[config.mk]
export PLATFORM = asap7
export DESIGN_NAME = moving_average_ctrl
export DESIGN_NICKNAME = d
export VERILOG_FILES = /design/src/rtl/moving_average_ctrl.sv
export SDC_FILE = /design/constraint.sdc
export NUM_CORES = 1
export LEC_CHECK = 0
export BUFFER_PORTS_ARGS = -buffer_cell BUFx2_ASAP7_75t_R
export CAP_MARGIN = 20
export CORE_MARGIN = 2
export CORE_UTILIZATION = 25
export CORNER = TC
export CTS_BUF_LIST = BUFx4_ASAP7_75t_R
export CTS_CLUSTER_DIAMETER = 8
export DETAILED_ROUTE_END_ITERATION = 8
export PLACE_DENSITY_LB_ADDON = 0.2
export SLEW_MARGIN = 10
export SYNTH_ARGS = -nofsm -noshare
export SYNTH_HDL_FRONTEND = slang
export SYNTH_SLANG_ARGS = --single-unit
[constraint.sdc]
# times in ps, capacitances in fF
create_clock -name clk -period 677 [get_ports clk]
set_input_delay 33.85 -clock clk [delete_from_list [all_inputs] [get_ports clk]]
set_output_delay 33.85 -clock clk [all_outputs]
set_load 0.5 [all_outputs]
[src/rtl/moving_average_ctrl.sv]
// moving_average_ctrl: validates window reconfiguration, flushes and warms up the
// moving_average filter, and gates its enable so out_valid marks only settled samples.
module moving_average_ctrl #(
    parameter int SIZE_WINDOW  = 7,
    parameter int MAX_WINDOW   = 64,
    parameter int PIPE_LAT     = 5,
    parameter int FLUSH_CYCLES = 2,
    parameter int CNT_W        = 8
) (
    input  logic                   clk,
    input  logic                   reset,
    input  logic [SIZE_WINDOW-1:0] cfg_window,
    input  logic                   cfg_valid,
    output logic                   cfg_ready,
    output logic                   cfg_error,
    input  logic                   in_valid,
    output logic                   filt_reset_n,
    output logic [SIZE_WINDOW-1:0] filt_window,
    output logic                   filt_enable,
    output logic                   out_valid,
    output logic                   busy,
    output logic [1:0]             state
);
    typedef enum logic [1:0] {IDLE = 2'd0, FLUSH = 2'd1, WARMUP = 2'd2, RUN = 2'd3} state_t;

    state_t                 state_q, state_d;
    logic [CNT_W-1:0]       cnt_q, cnt_d;
    logic [SIZE_WINDOW-1:0] win_q, win_d;
    logic                   rdy_q, err_q, rstn_q, en_q, ov_q, busy_q;
    logic                   take, legal;
    logic [CNT_W-1:0]       warm_last;

    always_comb begin
        take      = cfg_valid && !rdy_q;
        legal     = (cfg_window == '0) ||
                    (cfg_window <= SIZE_WINDOW'(MAX_WINDOW) && (cfg_window & (cfg_window - 1'b1)) == '0);
        warm_last = CNT_W'(win_q) + CNT_W'(PIPE_LAT - 1);
        state_d   = state_q;
        cnt_d     = cnt_q;
        win_d     = win_q;
        case (state_q)
            FLUSH: begin
                state_d = (cnt_q == CNT_W'(FLUSH_CYCLES - 1)) ? WARMUP : FLUSH;
                cnt_d   = (cnt_q == CNT_W'(FLUSH_CYCLES - 1)) ? '0 : cnt_q + 1'b1;
            end
            WARMUP: begin
                state_d = (cnt_q == warm_last) ? RUN : WARMUP;
                cnt_d   = (cnt_q == warm_last) ? '0 : cnt_q + 1'b1;
            end
            default: ;
        endcase
        // A legal request overrides any pending phase change, restarting the flush at full length.
        if (take && legal) begin
            win_d   = cfg_window;
            state_d = (cfg_window == '0) ? IDLE : FLUSH;
            cnt_d   = '0;
        end
    end

    always_ff @(posedge clk) begin
        if (reset) begin
            state_q <= IDLE;
            cnt_q   <= '0;
            win_q   <= '0;
            rdy_q   <= 1'b0;
            err_q   <= 1'b0;
            rstn_q  <= 1'b0;
            en_q    <= 1'b0;
            ov_q    <= 1'b0;
            busy_q  <= 1'b0;
        end else begin
            state_q <= state_d;
            cnt_q   <= cnt_d;
            win_q   <= win_d;
            rdy_q   <= take;
            err_q   <= take && !legal;
            rstn_q  <= (state_d == WARMUP) || (state_d == RUN);
            en_q    <= (state_d == RUN) && in_valid;
            ov_q    <= (state_d == RUN) && en_q;
            busy_q  <= (state_d == FLUSH) || (state_d == WARMUP);
        end
    end

    assign state        = state_q;
    assign cfg_ready    = rdy_q;
    assign cfg_error    = err_q;
    assign filt_reset_n = rstn_q;
    assign filt_window  = win_q;
    assign filt_enable  = en_q;
    assign out_valid    = ov_q;
    assign busy         = busy_q;
endmodule
## After elaboration in Yosys (flattened, before gate mapping)

Index checks and enable logic that the tools add are counted.

| storage, ports and cells | value |
|---|---|
| input bits | 11 |
| logic and storage cells | 44 |
| output and inout port bits | 15 |
| register bits after elaboration | 23 |

| operators by class | value |
|---|---|
| add/sub/neg operators | 3 |
| equal/unequal tests | 7 |
| bitwise operators | 1 |
| muxes and demuxes | 8 |
| reduce and logical (&&, ||, !) cells | 15 |
| $lt $le $gt $ge | 1 |

Operators by type and width:

| cell | count |
|---|---|
| $mux W8 | 2 |
| $pmux W8 S2 | 1 |
| $logic_not A7 Y1 | 2 |
| $add A7 B3 Y8 const B | 1 |
| $add A8 B1 Y8 const B | 1 |
| $eq A8 B1 Y1 const B | 1 |
| $eq A8 B8 Y1 | 1 |
| $and A7 B7 Y7 | 1 |
| $le A7 B7 Y1 const B | 1 |
| $sub A7 B1 Y7 const B | 1 |
| $eq A2 B2 Y1 const B | 3 |
| $logic_and A1 B1 Y1 | 6 |
| $eq A2 B1 Y1 const B | 2 |
| $mux W2 | 2 |
| $pmux W2 S2 | 1 |
| $logic_or A1 B1 Y1 | 3 |
| $logic_not A1 Y1 | 2 |
| $mux W1 | 2 |
| $reduce_bool A2 Y1 | 1 |
| $reduce_or A2 Y1 | 1 |

## Depth between registers and ports, before layout

Gate-level depths: netlist (run 1).

| logic depth | value |
|---|---|
| word-level depth | 9 |
| mapped depth | 7 |
| depth with buffers taken out | 5 |

## Worst setup path before layout (run 1)

No wires, ideal clock.

| timing path | value |
|---|---|
| kind | register to register |
| from | reg win_q[6] (netlist: filt_window[6]) |
| to | reg cnt_q[2] |
| slack | 392.0 ps |
| period minus slack after synthesis | 285.0 ps |
| arrival | 278.3 ps |
| setup time | 6.8 ps |
| cell stages (with the launch flop) | 6 |
| data required time | 670.2 ps |
| buffers on the path | 0 |
| cell sequence | DFFHQNx1 -> OR5x1 -> AND2x2 -> OR5x1 -> OA31x2 -> OA211x2 |

| on the way | value |
|---|---|
| cells in the longest elaborated chain, start to end | 4 |

RTL lines:

| element | line | source |
|---|---|---|
| start: declaration | 28 | `logic [SIZE_WINDOW-1:0] win_q, win_d;` |
| start signal: assignment | 74 | `win_q <= win_d;` |
| $add A7 B3 Y8 | 37 | `warm_last = CNT_W'(win_q) + CNT_W'(PIPE_LAT - 1);` |
| $eq A8 B8 Y1 | 48 | `cnt_d = (cnt_q == warm_last) ? '0 : cnt_q + 1'b1;` |
| $mux W8 | 48 |  |
| $pmux W8 S2 | 41 | `case (state_q)` |
| end signal: assignment | 73 | `cnt_q <= cnt_d;` |
| end: declaration | 27 | `logic [CNT_W-1:0] cnt_q, cnt_d;` |

Every way passes these cells.
A chain may end at the register's enable or synchronous reset.

## Worst setup path after layout (run 1)

| timing path | value |
|---|---|
| from | reg win_q[6] (netlist: filt_window[6]) |
| to | reg cnt_q[6] |

Same word-level chain as after synthesis.

==> run metrics, run 1 <==
slowest CP cell=DFFHQNx1; cell with the most instances after synthesis=DFFHQNx1; clock insertion delay at the later pin of the skew report=around 54 ps; power density cells=about 2800 mW/mm2; Clock Pin Slew Worst Setup and Hold Paths=25 ps; outcome=complete, no violations; Layout Nets=between 150 and 200; final worst slack=380 ps; fraction of synthesis flops using an asynchronous set or reset pin=0%; number of instances on the worst hold path=3; largest vdd supply drop=824 uV; static leakage=between 20 and 25 nW; final worst hold slack=roughly 8.8 ps; Yosys top cell area share=31.8%; Fin. Hold Viols=0; Worst R2R Path Depth=5; Resized cells post-CTS=0; detailed-routing iteration count for the pre-antenna-repair pass=2; Port Buf Inserts=25; transition time at the pin with the least slew margin=71.4 ps; clock tree buffer depth=2; number of H-tree branching levels=1; synth warn=1; cell seen most often among critical-path stages=OR5x1; Die Outline Area=~170 um2; average size of a mapped cell=0.127 um2; final max-slew violation count=0; M3 GRT Util=5.65%; crit share post-route=a little over two fifths; number of vias after detailed routing=1500; fraction of layout cells with a size suffix above 1=44.0%; worst endpoint data arrival time=349 ps; Initial Utilization=26.2%; nature of the critical path startpoint=register; global routing's busiest layer=M2; global router's overall resource usage=3.13%; detailed-route vias per instance=6.10; residual overflow from global routing=0; source of the worst register-to-register timing path=filt_window[6]; post-synthesis to final-layout area growth=17.9%; worst flop-to-flop path endpoint=cnt_q[6]; number of buffers created by CTS=3; net count after synthesis=170; top cell type by total area after synthesis=DFFHQNx1; M3 Wirelength=183 um; I/O pin count=26; slew margin rel.=77.7%; drt first-iter violations=39; clock tree sinks=22; distinct cell type count after synthesis=29; Worst Setup End Kind=register; number of design rule violations left after detail routing=0; required time worst endpoint=728 ps; Routed M2 length=195 um; clock root buffer master=BUFx4; placement row count=32; aggregate routed wire length=432 um; register-to-register path setup slack=380 ps; post-route total power=0.0000658 W; aggregate negative setup slack=0 ps; Fmax achieved=3360 MHz; M4 track demand over resource=2.12%; number of synthesized register bits=22; endpoint of the worst hold-timing path=cfg_ready; CP cell instances=OR5x1 > AND2x2 > OR5x1 > OA31x2 > OA211x2; DPL Wire Length=between 300 and 400 um; sequential area share after synthesis=31.8%; fill cell total of the finished layout=387; Clock Skew=3.32 ps; hold crit path type=input port to register; first-pass GRT wire length=685 um; instance count of the mapped netlist=159; CP peak stage delay=74 ps; setup bufs post-CTS=0; weighted congestion at the end of routability-driven global placement=0.545; number of global-route vias before repair=1395; TritonCTS clock tree=done; highest fanout seen on the critical path=7; leading post-synthesis cells by cell area=DFFHQNx1, OA211x2, OR3x1; summed instance area of the synthesized netlist=20.2 um2; Final min period=a little under 300 ps; most common flop cell mapped by yosys=DFFHQNx1; antenna violation net count after detailed routing=0; antenna diode instance count=0; horizontal die dimension=13.0 um; startpoint-to-endpoint class of the critical path=register to register; global routing M2 resource utilization=6.97%; routed wl M4=41 um; die height=about 13 um; unrepaired setup endpoints after global routing=no; Setup Viol. Count Final=0; WL/cell=between 1.5 and 2 um; hold wc startpoint=reset; max-capacitance violation count=0; largest net degree at the start of global routing=14; Post-synth top cells=DFFHQNx1, INVx1, OR3x1; worst slack after detailed placement=382 ps; area inside the core boundary=between 70 and 80 um2
==> power breakdown <==
part,leakage [nW],internal (W),switching (W)
sequential,4.83,0.0000387,0.000000343
combinational,17.5,0.00000277,0.00000305
clock,0.409,0.00000847,0.0000125
total,22.7,0.0000499,0.0000158
==> layer usage <==
layer  part of all wire [%]  vias to the layer above
M6                        0                        0
M1                        -                      614
M2                       45                      816
M5                      2.8                        0
M7                        0                        -
M3                       42                       58
M4                      9.5                       12
==> per-stage QoR <==
step,cells,util [%],area (um2)
6_report,246,30.9,23.8
5_1_grt,246,30.9,23.8
4_1_cts,246,30.9,23.8
3_5_place_dp,241,30.3,23.3
3_3_place_gp,241,30.3,23.3
2_1_floorplan,159,-,20.1
==> state kept, by name (all words and copies together), names as in the netlist <==
name,count
cnt_q,8
filt_window,7
state,2
busy,1
cfg_error,1
cfg_ready,1
filt_enable,1
out_valid,1
==> cells by family (layout without fill, tap and decap cells) <==
kind of cell / after synthesis / in the layout / share of synthesized area (%)
simple gates: 58 / 58 / 27.1
flops: 22 / 22 / 31.8
xor+xnor: 12 / 12 / 9.55
buf+inv: 27 / 50 / 6.87
compound gates: 40 / 40 / 24.7
==> layout make-up <==
type | instances | area [um2] | share of cell area (%)
tap | 64 | 1.87 | 7.85
multi-input combinational | 110 | 12.3 | 52.0
inverter | 20 | 0.875 | 3.68
sequential | 22 | 6.42 | 27.0
timing repair buffer | 26 | 1.90 | 7.98
clock buffer | 3 | 0.306 | 1.29
clock inverter | 1 | 0.0583 | 0.245
==> cell usage in the layout, fill, tap and decap left out, types with 5 or more instances in the layout <==
cell      netlist  routed
AND2x2          5       5
AO21x1          6       6
BUFx2           7      26
DFFHQNx1       22      22
INVx1          20      20
NAND2x1         6       6
NOR2x1          6       6
OA211x2        16      16
OA21x2          5       5
OR2x2           6       6
OR3x1          18      18
XNOR2x2         5       5
XOR2x2          7       7
==> worst max-delay path by stage <==
stage,startpoint,to,slack (ps)
after floorplan,filt_window[6],cnt_q[2],392
after global placement,filt_window[6],cnt_q[5],384
after detailed placement,filt_window[6],cnt_q[7],382
after CTS,filt_window[6],cnt_q[6],378
after global routing,filt_window[6],cnt_q[2],373
final,filt_window[6],cnt_q[6],380
==> worst max-delay path, delay by kind of cell, from the launching register on <==
| kind | cells | cell delay (ps) |
|---|---|---|
| AND/OR/NAND/NOR | 3 | 150 |
| flip-flops | 1 | 73 |
| AO/OA/AOI/OAI | 2 | 71 |
==> what timing repair did <==
item | 4_1_cts | 5_1_grt
endpoints found under the setup margin | 0 | 0
hold endpoints to repair | 1 | 0
hold buffers | 1 | 0
No activity file was read; power rests on OpenSTA's default activity.
==> inputs of run 2 (changes only) <==
==> constraint.sdc (replaced) <==
# times in ps, capacitances in fF
create_clock -name clk -period 290 [get_ports clk]
set_input_delay 14.5 -clock clk [delete_from_list [all_inputs] [get_ports clk]]
set_output_delay 14.5 -clock clk [all_outputs]
set_load 0.5 [all_outputs]
==> run metrics, run 2 (synthesis gave the netlist of run 1 again) <==
number of design rule violations left after detail routing=0; register name with the most flops=cnt_q; detailed-routing iteration count for the pre-antenna-repair pass=3; placement row count=32; drt first-iter violations=25; top routing layer in use=M5; fin util=32.7%; largest vdd supply drop=approximately 1400 uV; nature of the critical path startpoint=register; number of buffers created by CTS=3; required time worst endpoint=342 ps; aggregate negative setup slack=0 ps; global router's overall resource usage=between 3 and 4%; antenna violation net count after detailed routing=0; Sw Ratio=24.2%; Routed M2 length=198 um; net switching power=between 0.00003 and 0.00004 W; Clock Skew=2.94 ps; transition time at the pin with the least slew margin=65.6 ps; placed cells=around 260; part of the total power dissipated in sequential elements=58.5%; number of global-route vias before repair=1398; Fin. Hold Viols=0; first-pass GRT wire length=681 um; highest fanout seen on the critical path=7; unrepaired setup endpoints after global routing=no; part of the total power dissipated in combinational logic=9.9%; number of vias after detailed routing=1545; number of instances on the worst hold path=4; clock root buffer master=BUFx4; post-layout instance count excluding filler cells=between 200 and 300; Die Outline Area=168 um2; register-to-register path setup slack=14 ps; Worst Setup End Kind=register; most used cells in the layout excluding fill and tap cells=BUFx2, DFFHQNx1, INVx1; antenna diode instance count=0; hold wc startpoint=cfg_valid; detailed-route vias per instance=5.90; residual overflow from global routing=0; weighted congestion at the end of routability-driven global placement=0.541; Worst R2R Path Depth=5; Initial Utilization=26.2%; Fmax achieved=3620 MHz; endpoint of the worst hold-timing path=cfg_error; final max-slew violation count=0; area inside the core boundary=77.0 um2; max-capacitance violation count=0; aggregate routed wire length=433 um; largest net degree at the start of global routing=13; worst endpoint data arrival time=328 ps; fraction of layout cells with a size suffix above 1=48.5%; number of H-tree branching levels=1; P_int=0.000118 W; Port Buf Inserts=25; slew margin rel.=79.5%; Final min period=about 280 ps; post-route cell area=25.1 um2; max reg flops=8; DPL Wire Length=360 um; horizontal die dimension=13.0 um; Clk network pwr share=31.6%; clock insertion delay at the later pin of the skew report=54 ps; Resized cells post-CTS=0; I/O pin count=26; Layout Nets=210; most frequent standard cell in the layout excluding fill and tap cells=BUFx2; WL/cell=roughly 1.7 um; post-synthesis to final-layout area growth=24.7%; clock tree buffer depth=2; source of the worst register-to-register timing path=filt_window[5]; routed wl M4=42 um; total placed instance area=24.6 um2; outcome=complete, no violations; hold crit path type=input port to register; setup bufs post-CTS=0; M3 Wirelength=177 um; clock tree sinks=22; power density cells=6170 mW/mm2; worst flop-to-flop path endpoint=cnt_q[3]; TritonCTS clock tree=done; final worst hold slack=4.64 ps; static leakage=25.7 nW; startpoint-to-endpoint class of the critical path=register to register; die height=13.0 um; crit share post-route=95.3%; Clock Pin Slew Worst Setup and Hold Paths=25 ps; Setup Viol. Count Final=0
==> run 2: changes by cell type in the layout (fill, tap and decap cells not counted) <==
cell	delta
BUFx3	+14
BUFx2	+2
==> run 2: per-layer routing <==
metal  global-route usage, %  vias up
M5                     0.853        0
M7                         0        -
M3                      5.43       63
M6                         0        0
M2                      7.27      822
M1                         -      646
M4                      2.02       14
==> run 2: cell type report <==
type / count / area [um2]
well taps: 64 / 1.87
clock inverters: 1 / 0.0583
inverters: 20 / 0.875
multi-input cells: 110 / 12.3
fillers: 372 / 51.8
clock buffers: 3 / 0.306
repair buffers: 42 / 3.27
flip-flops and latches: 22 / 6.42
==> run 2: worst max-delay path, stage by stage, from the launching register on <==
cell	delay [ps]
DFFHQNx1	65
OR4x1	56
AND3x1	24
OR5x1	56
OA31x2	37
OA211x2	36
==> run 2: how the worst max path moves through the flow <==
stage / startpoint / endpoint / slack [ps] / depth (start not counted)
3_3_place_gp: cnt_q[3] / filt_enable / 19 / 5
3_5_place_dp: filt_window[5] / cnt_q[3] / 17 / 5
6_report: filt_window[5] / cnt_q[3] / 14 / 5
2_1_floorplan: filt_window[6] / cnt_q[3] / 5 / 5
5_1_grt: filt_window[5] / cnt_q[2] / 6 / 5
4_1_cts: filt_window[5] / cnt_q[7] / 13 / 5
==> run 2: power by group through the flow <==
stage               clock (W)  sequential [W]  combinational, W
floorplan                   0       0.0000949        0.00000845
global placement            0       0.0000947         0.0000148
detailed placement          0       0.0000947         0.0000148
CTS                 0.0000506       0.0000908         0.0000155
global route        0.0000537       0.0000908         0.0000162
finish              0.0000490       0.0000908         0.0000153
==> run 2: repair_timing <==
action	CTS	global route
endpoints found under the setup margin	0	0
hold buffers	3	0
hold endpoints to repair	2	0
==> run 2: metrics by stage <==
| stage | power (W) | setup slack [ps] |
|---|---|---|
| final | 0.000155 | 13.6 |
| after global routing | 0.000161 | 6.39 |
| after CTS | 0.000157 | 12.8 |
| after detailed placement | 0.000109 | 17.2 |
| after global placement | 0.000110 | 18.9 |
| after floorplan | 0.000103 | 4.96 |
==> inputs of run 3 (changes only) <==
==> constraint.sdc (replaced) <==
# times in ps, capacitances in fF
create_clock -name clk -period 290 [get_ports clk]
set_input_delay 58 -clock clk [delete_from_list [all_inputs] [get_ports clk]]
set_output_delay 58 -clock clk [all_outputs]
set_load 0.5 [all_outputs]
==> run metrics, run 3 (synthesis gave the netlist of run 1 again) <==
highest fanout seen on the critical path=7; placement row count=32; Resized cells post-CTS=0; part of the total power dissipated in sequential elements=around 59%; residual overflow from global routing=0; number of vias after detailed routing=1507; Worst R2R Path Depth=5; Sw Ratio=23.6%; hold wc startpoint=reset; register-to-register path setup slack=~14 ps; net switching power=~0.000036 W; I/O pin count=26; clock root buffer master=BUFx4; Clock Skew=3.50 ps; number of hold buffers added after cts=0; die height=about 13 um; max reg flops=8; WL/cell=1.71 um; worst flop-to-flop path endpoint=cnt_q[2]; CP peak stage delay=65 ps; setup bufs post-CTS=0; fraction of layout cells with a size suffix above 1=48.0%; largest vdd supply drop=1740 uV; final worst slack=14.0 ps; transition time at the pin with the least slew margin=between 60 and 70 ps; power density cells=6150 mW/mm2; Clk network pwr share=31.2%; number of instances on the worst hold path=2; weighted congestion at the end of routability-driven global placement=0.546; aggregate negative setup slack=0 ps; aggregate routed wire length=approximately 440 um; clock tree buffer depth=2; Die Outline Area=168 um2; Fmax achieved=between 3000 and 4000 MHz; Initial Utilization=26.2%; placed cells=approximately 260; slowest CP cell=DFFHQNx1; unrepaired setup endpoints after global routing=no; static leakage=around 26 nW; required time worst endpoint=341 ps; outcome=complete, no violations; Worst Setup End Kind=register; Clock Pin Slew Worst Setup and Hold Paths=24 ps; slew margin rel.=approximately four fifths; nature of the critical path startpoint=register; CP cell instances=OR4x1 > AND3x1 > OR5x1 > OA31x2 > OA211x2; worst slack after detailed placement=between 15 and 20 ps; antenna violation net count after detailed routing=0; largest net degree at the start of global routing=13; source of the worst register-to-register timing path=filt_window[5]; final max-slew violation count=0; most used cells in the layout excluding fill and tap cells=BUFx2, DFFHQNx1, INVx1; part of the total power dissipated in combinational logic=9.7%; max-capacitance violation count=0; hold crit path type=input port to register; crit share post-route=95.2%; Buf+Inv Stages, Crit Path=0; register name with the most flops=cnt_q; first-pass GRT wire length=694 um; endpoint of the worst hold-timing path=cfg_ready; DPL Wire Length=370 um; antenna diode instance count=0; Fin. Hold Viols=0; global router's overall resource usage=under 10%; horizontal die dimension=13.0 um; P_int=roughly 0.00012 W; post-synthesis to final-layout area growth=24.1%; Port Buf Inserts=25; cell family with most CP delay=simple AND/OR/NAND/NOR gates; post-layout instance count excluding filler cells=260; fill cell total of the finished layout=just under 400; number of H-tree branching levels=1; detailed-routing iteration count for the pre-antenna-repair pass=2; detailed-route vias per instance=5.80; number of buffers created by CTS=3; number of global-route vias before repair=roughly 1400; drt first-iter violations=34; Final min period=276 ps; startpoint-to-endpoint class of the critical path=register to register; worst endpoint data arrival time=327 ps; most frequent standard cell in the layout excluding fill and tap cells=BUFx2; area inside the core boundary=roughly 77 um2; Setup Viol. Count Final=0; clock tree sinks=22; Layout Nets=around 210; clock insertion delay at the later pin of the skew report=approximately 54 ps; TritonCTS clock tree=done; number of design rule violations left after detail routing=0
run 3: worst max-delay path by stage:
stage / startpoint / to / cells after the start / slack (ps)
after floorplan: filt_window[6] / cnt_q[3] / 5 / 5
after global placement: cnt_q[3] / busy / 5 / 15
after detailed placement: cfg_window[3] / filt_enable / 6 / 17
after CTS: filt_window[5] / cnt_q[2] / 5 / 14
after global routing: filt_window[5] / cnt_q[2] / 5 / 7
final: filt_window[5] / cnt_q[2] / 5 / 14
run 3: final cells by class:
cell class                      count  area (um2)  share of cell area [%]
Sequential cell                    22        6.42                    25.7
Clock buffer                        3       0.306                    1.22
Tap cell                           64        1.87                    7.46
Clock inverter                      1      0.0583                   0.233
Inverter                           20       0.875                    3.50
Timing Repair Buffer               40        3.13                    12.5
Multi-Input combinational cell    110        12.3                    49.4
run 3: metrics by stage:
| step | total power (W) | hold WS [ps] | instance area [um2] | util, % |
|---|---|---|---|---|
| floorplan | 0.000103 | 57.6 | 20.1 | - |
| CTS | 0.000156 | 16.5 | 25.0 | 32.5 |
| global route | 0.000159 | 17.1 | 25.0 | 32.5 |
| detailed placement | 0.000110 | 76.1 | 24.6 | 32.0 |
| finish | 0.000154 | 17.9 | 25.0 | 32.5 |
| global placement | 0.000110 | 76.8 | 24.6 | 32.0 |
run 3: power by group through the flow:
stage / clock [W] / combinational (W) / sequential, W
final: 0.0000480 / 0.0000149 / 0.0000908
after global routing: 0.0000525 / 0.0000158 / 0.0000908
after CTS: 0.0000498 / 0.0000150 / 0.0000908
after detailed placement: 0 / 0.0000150 / 0.0000947
after global placement: 0 / 0.0000151 / 0.0000947
after floorplan: 0 / 0.00000845 / 0.0000949
run 3: routing by layer:
metal | vias to the layer above | track usage (%) | wire length [um]
M5 | 2 | 0.658 | 12
M3 | 49 | 5.68 | 184
M4 | 10 | 2.19 | 42
M7 | - | 0 | 0
M6 | 0 | 0 | 0
M2 | 804 | 7.33 | 204
M1 | 642 | - | -
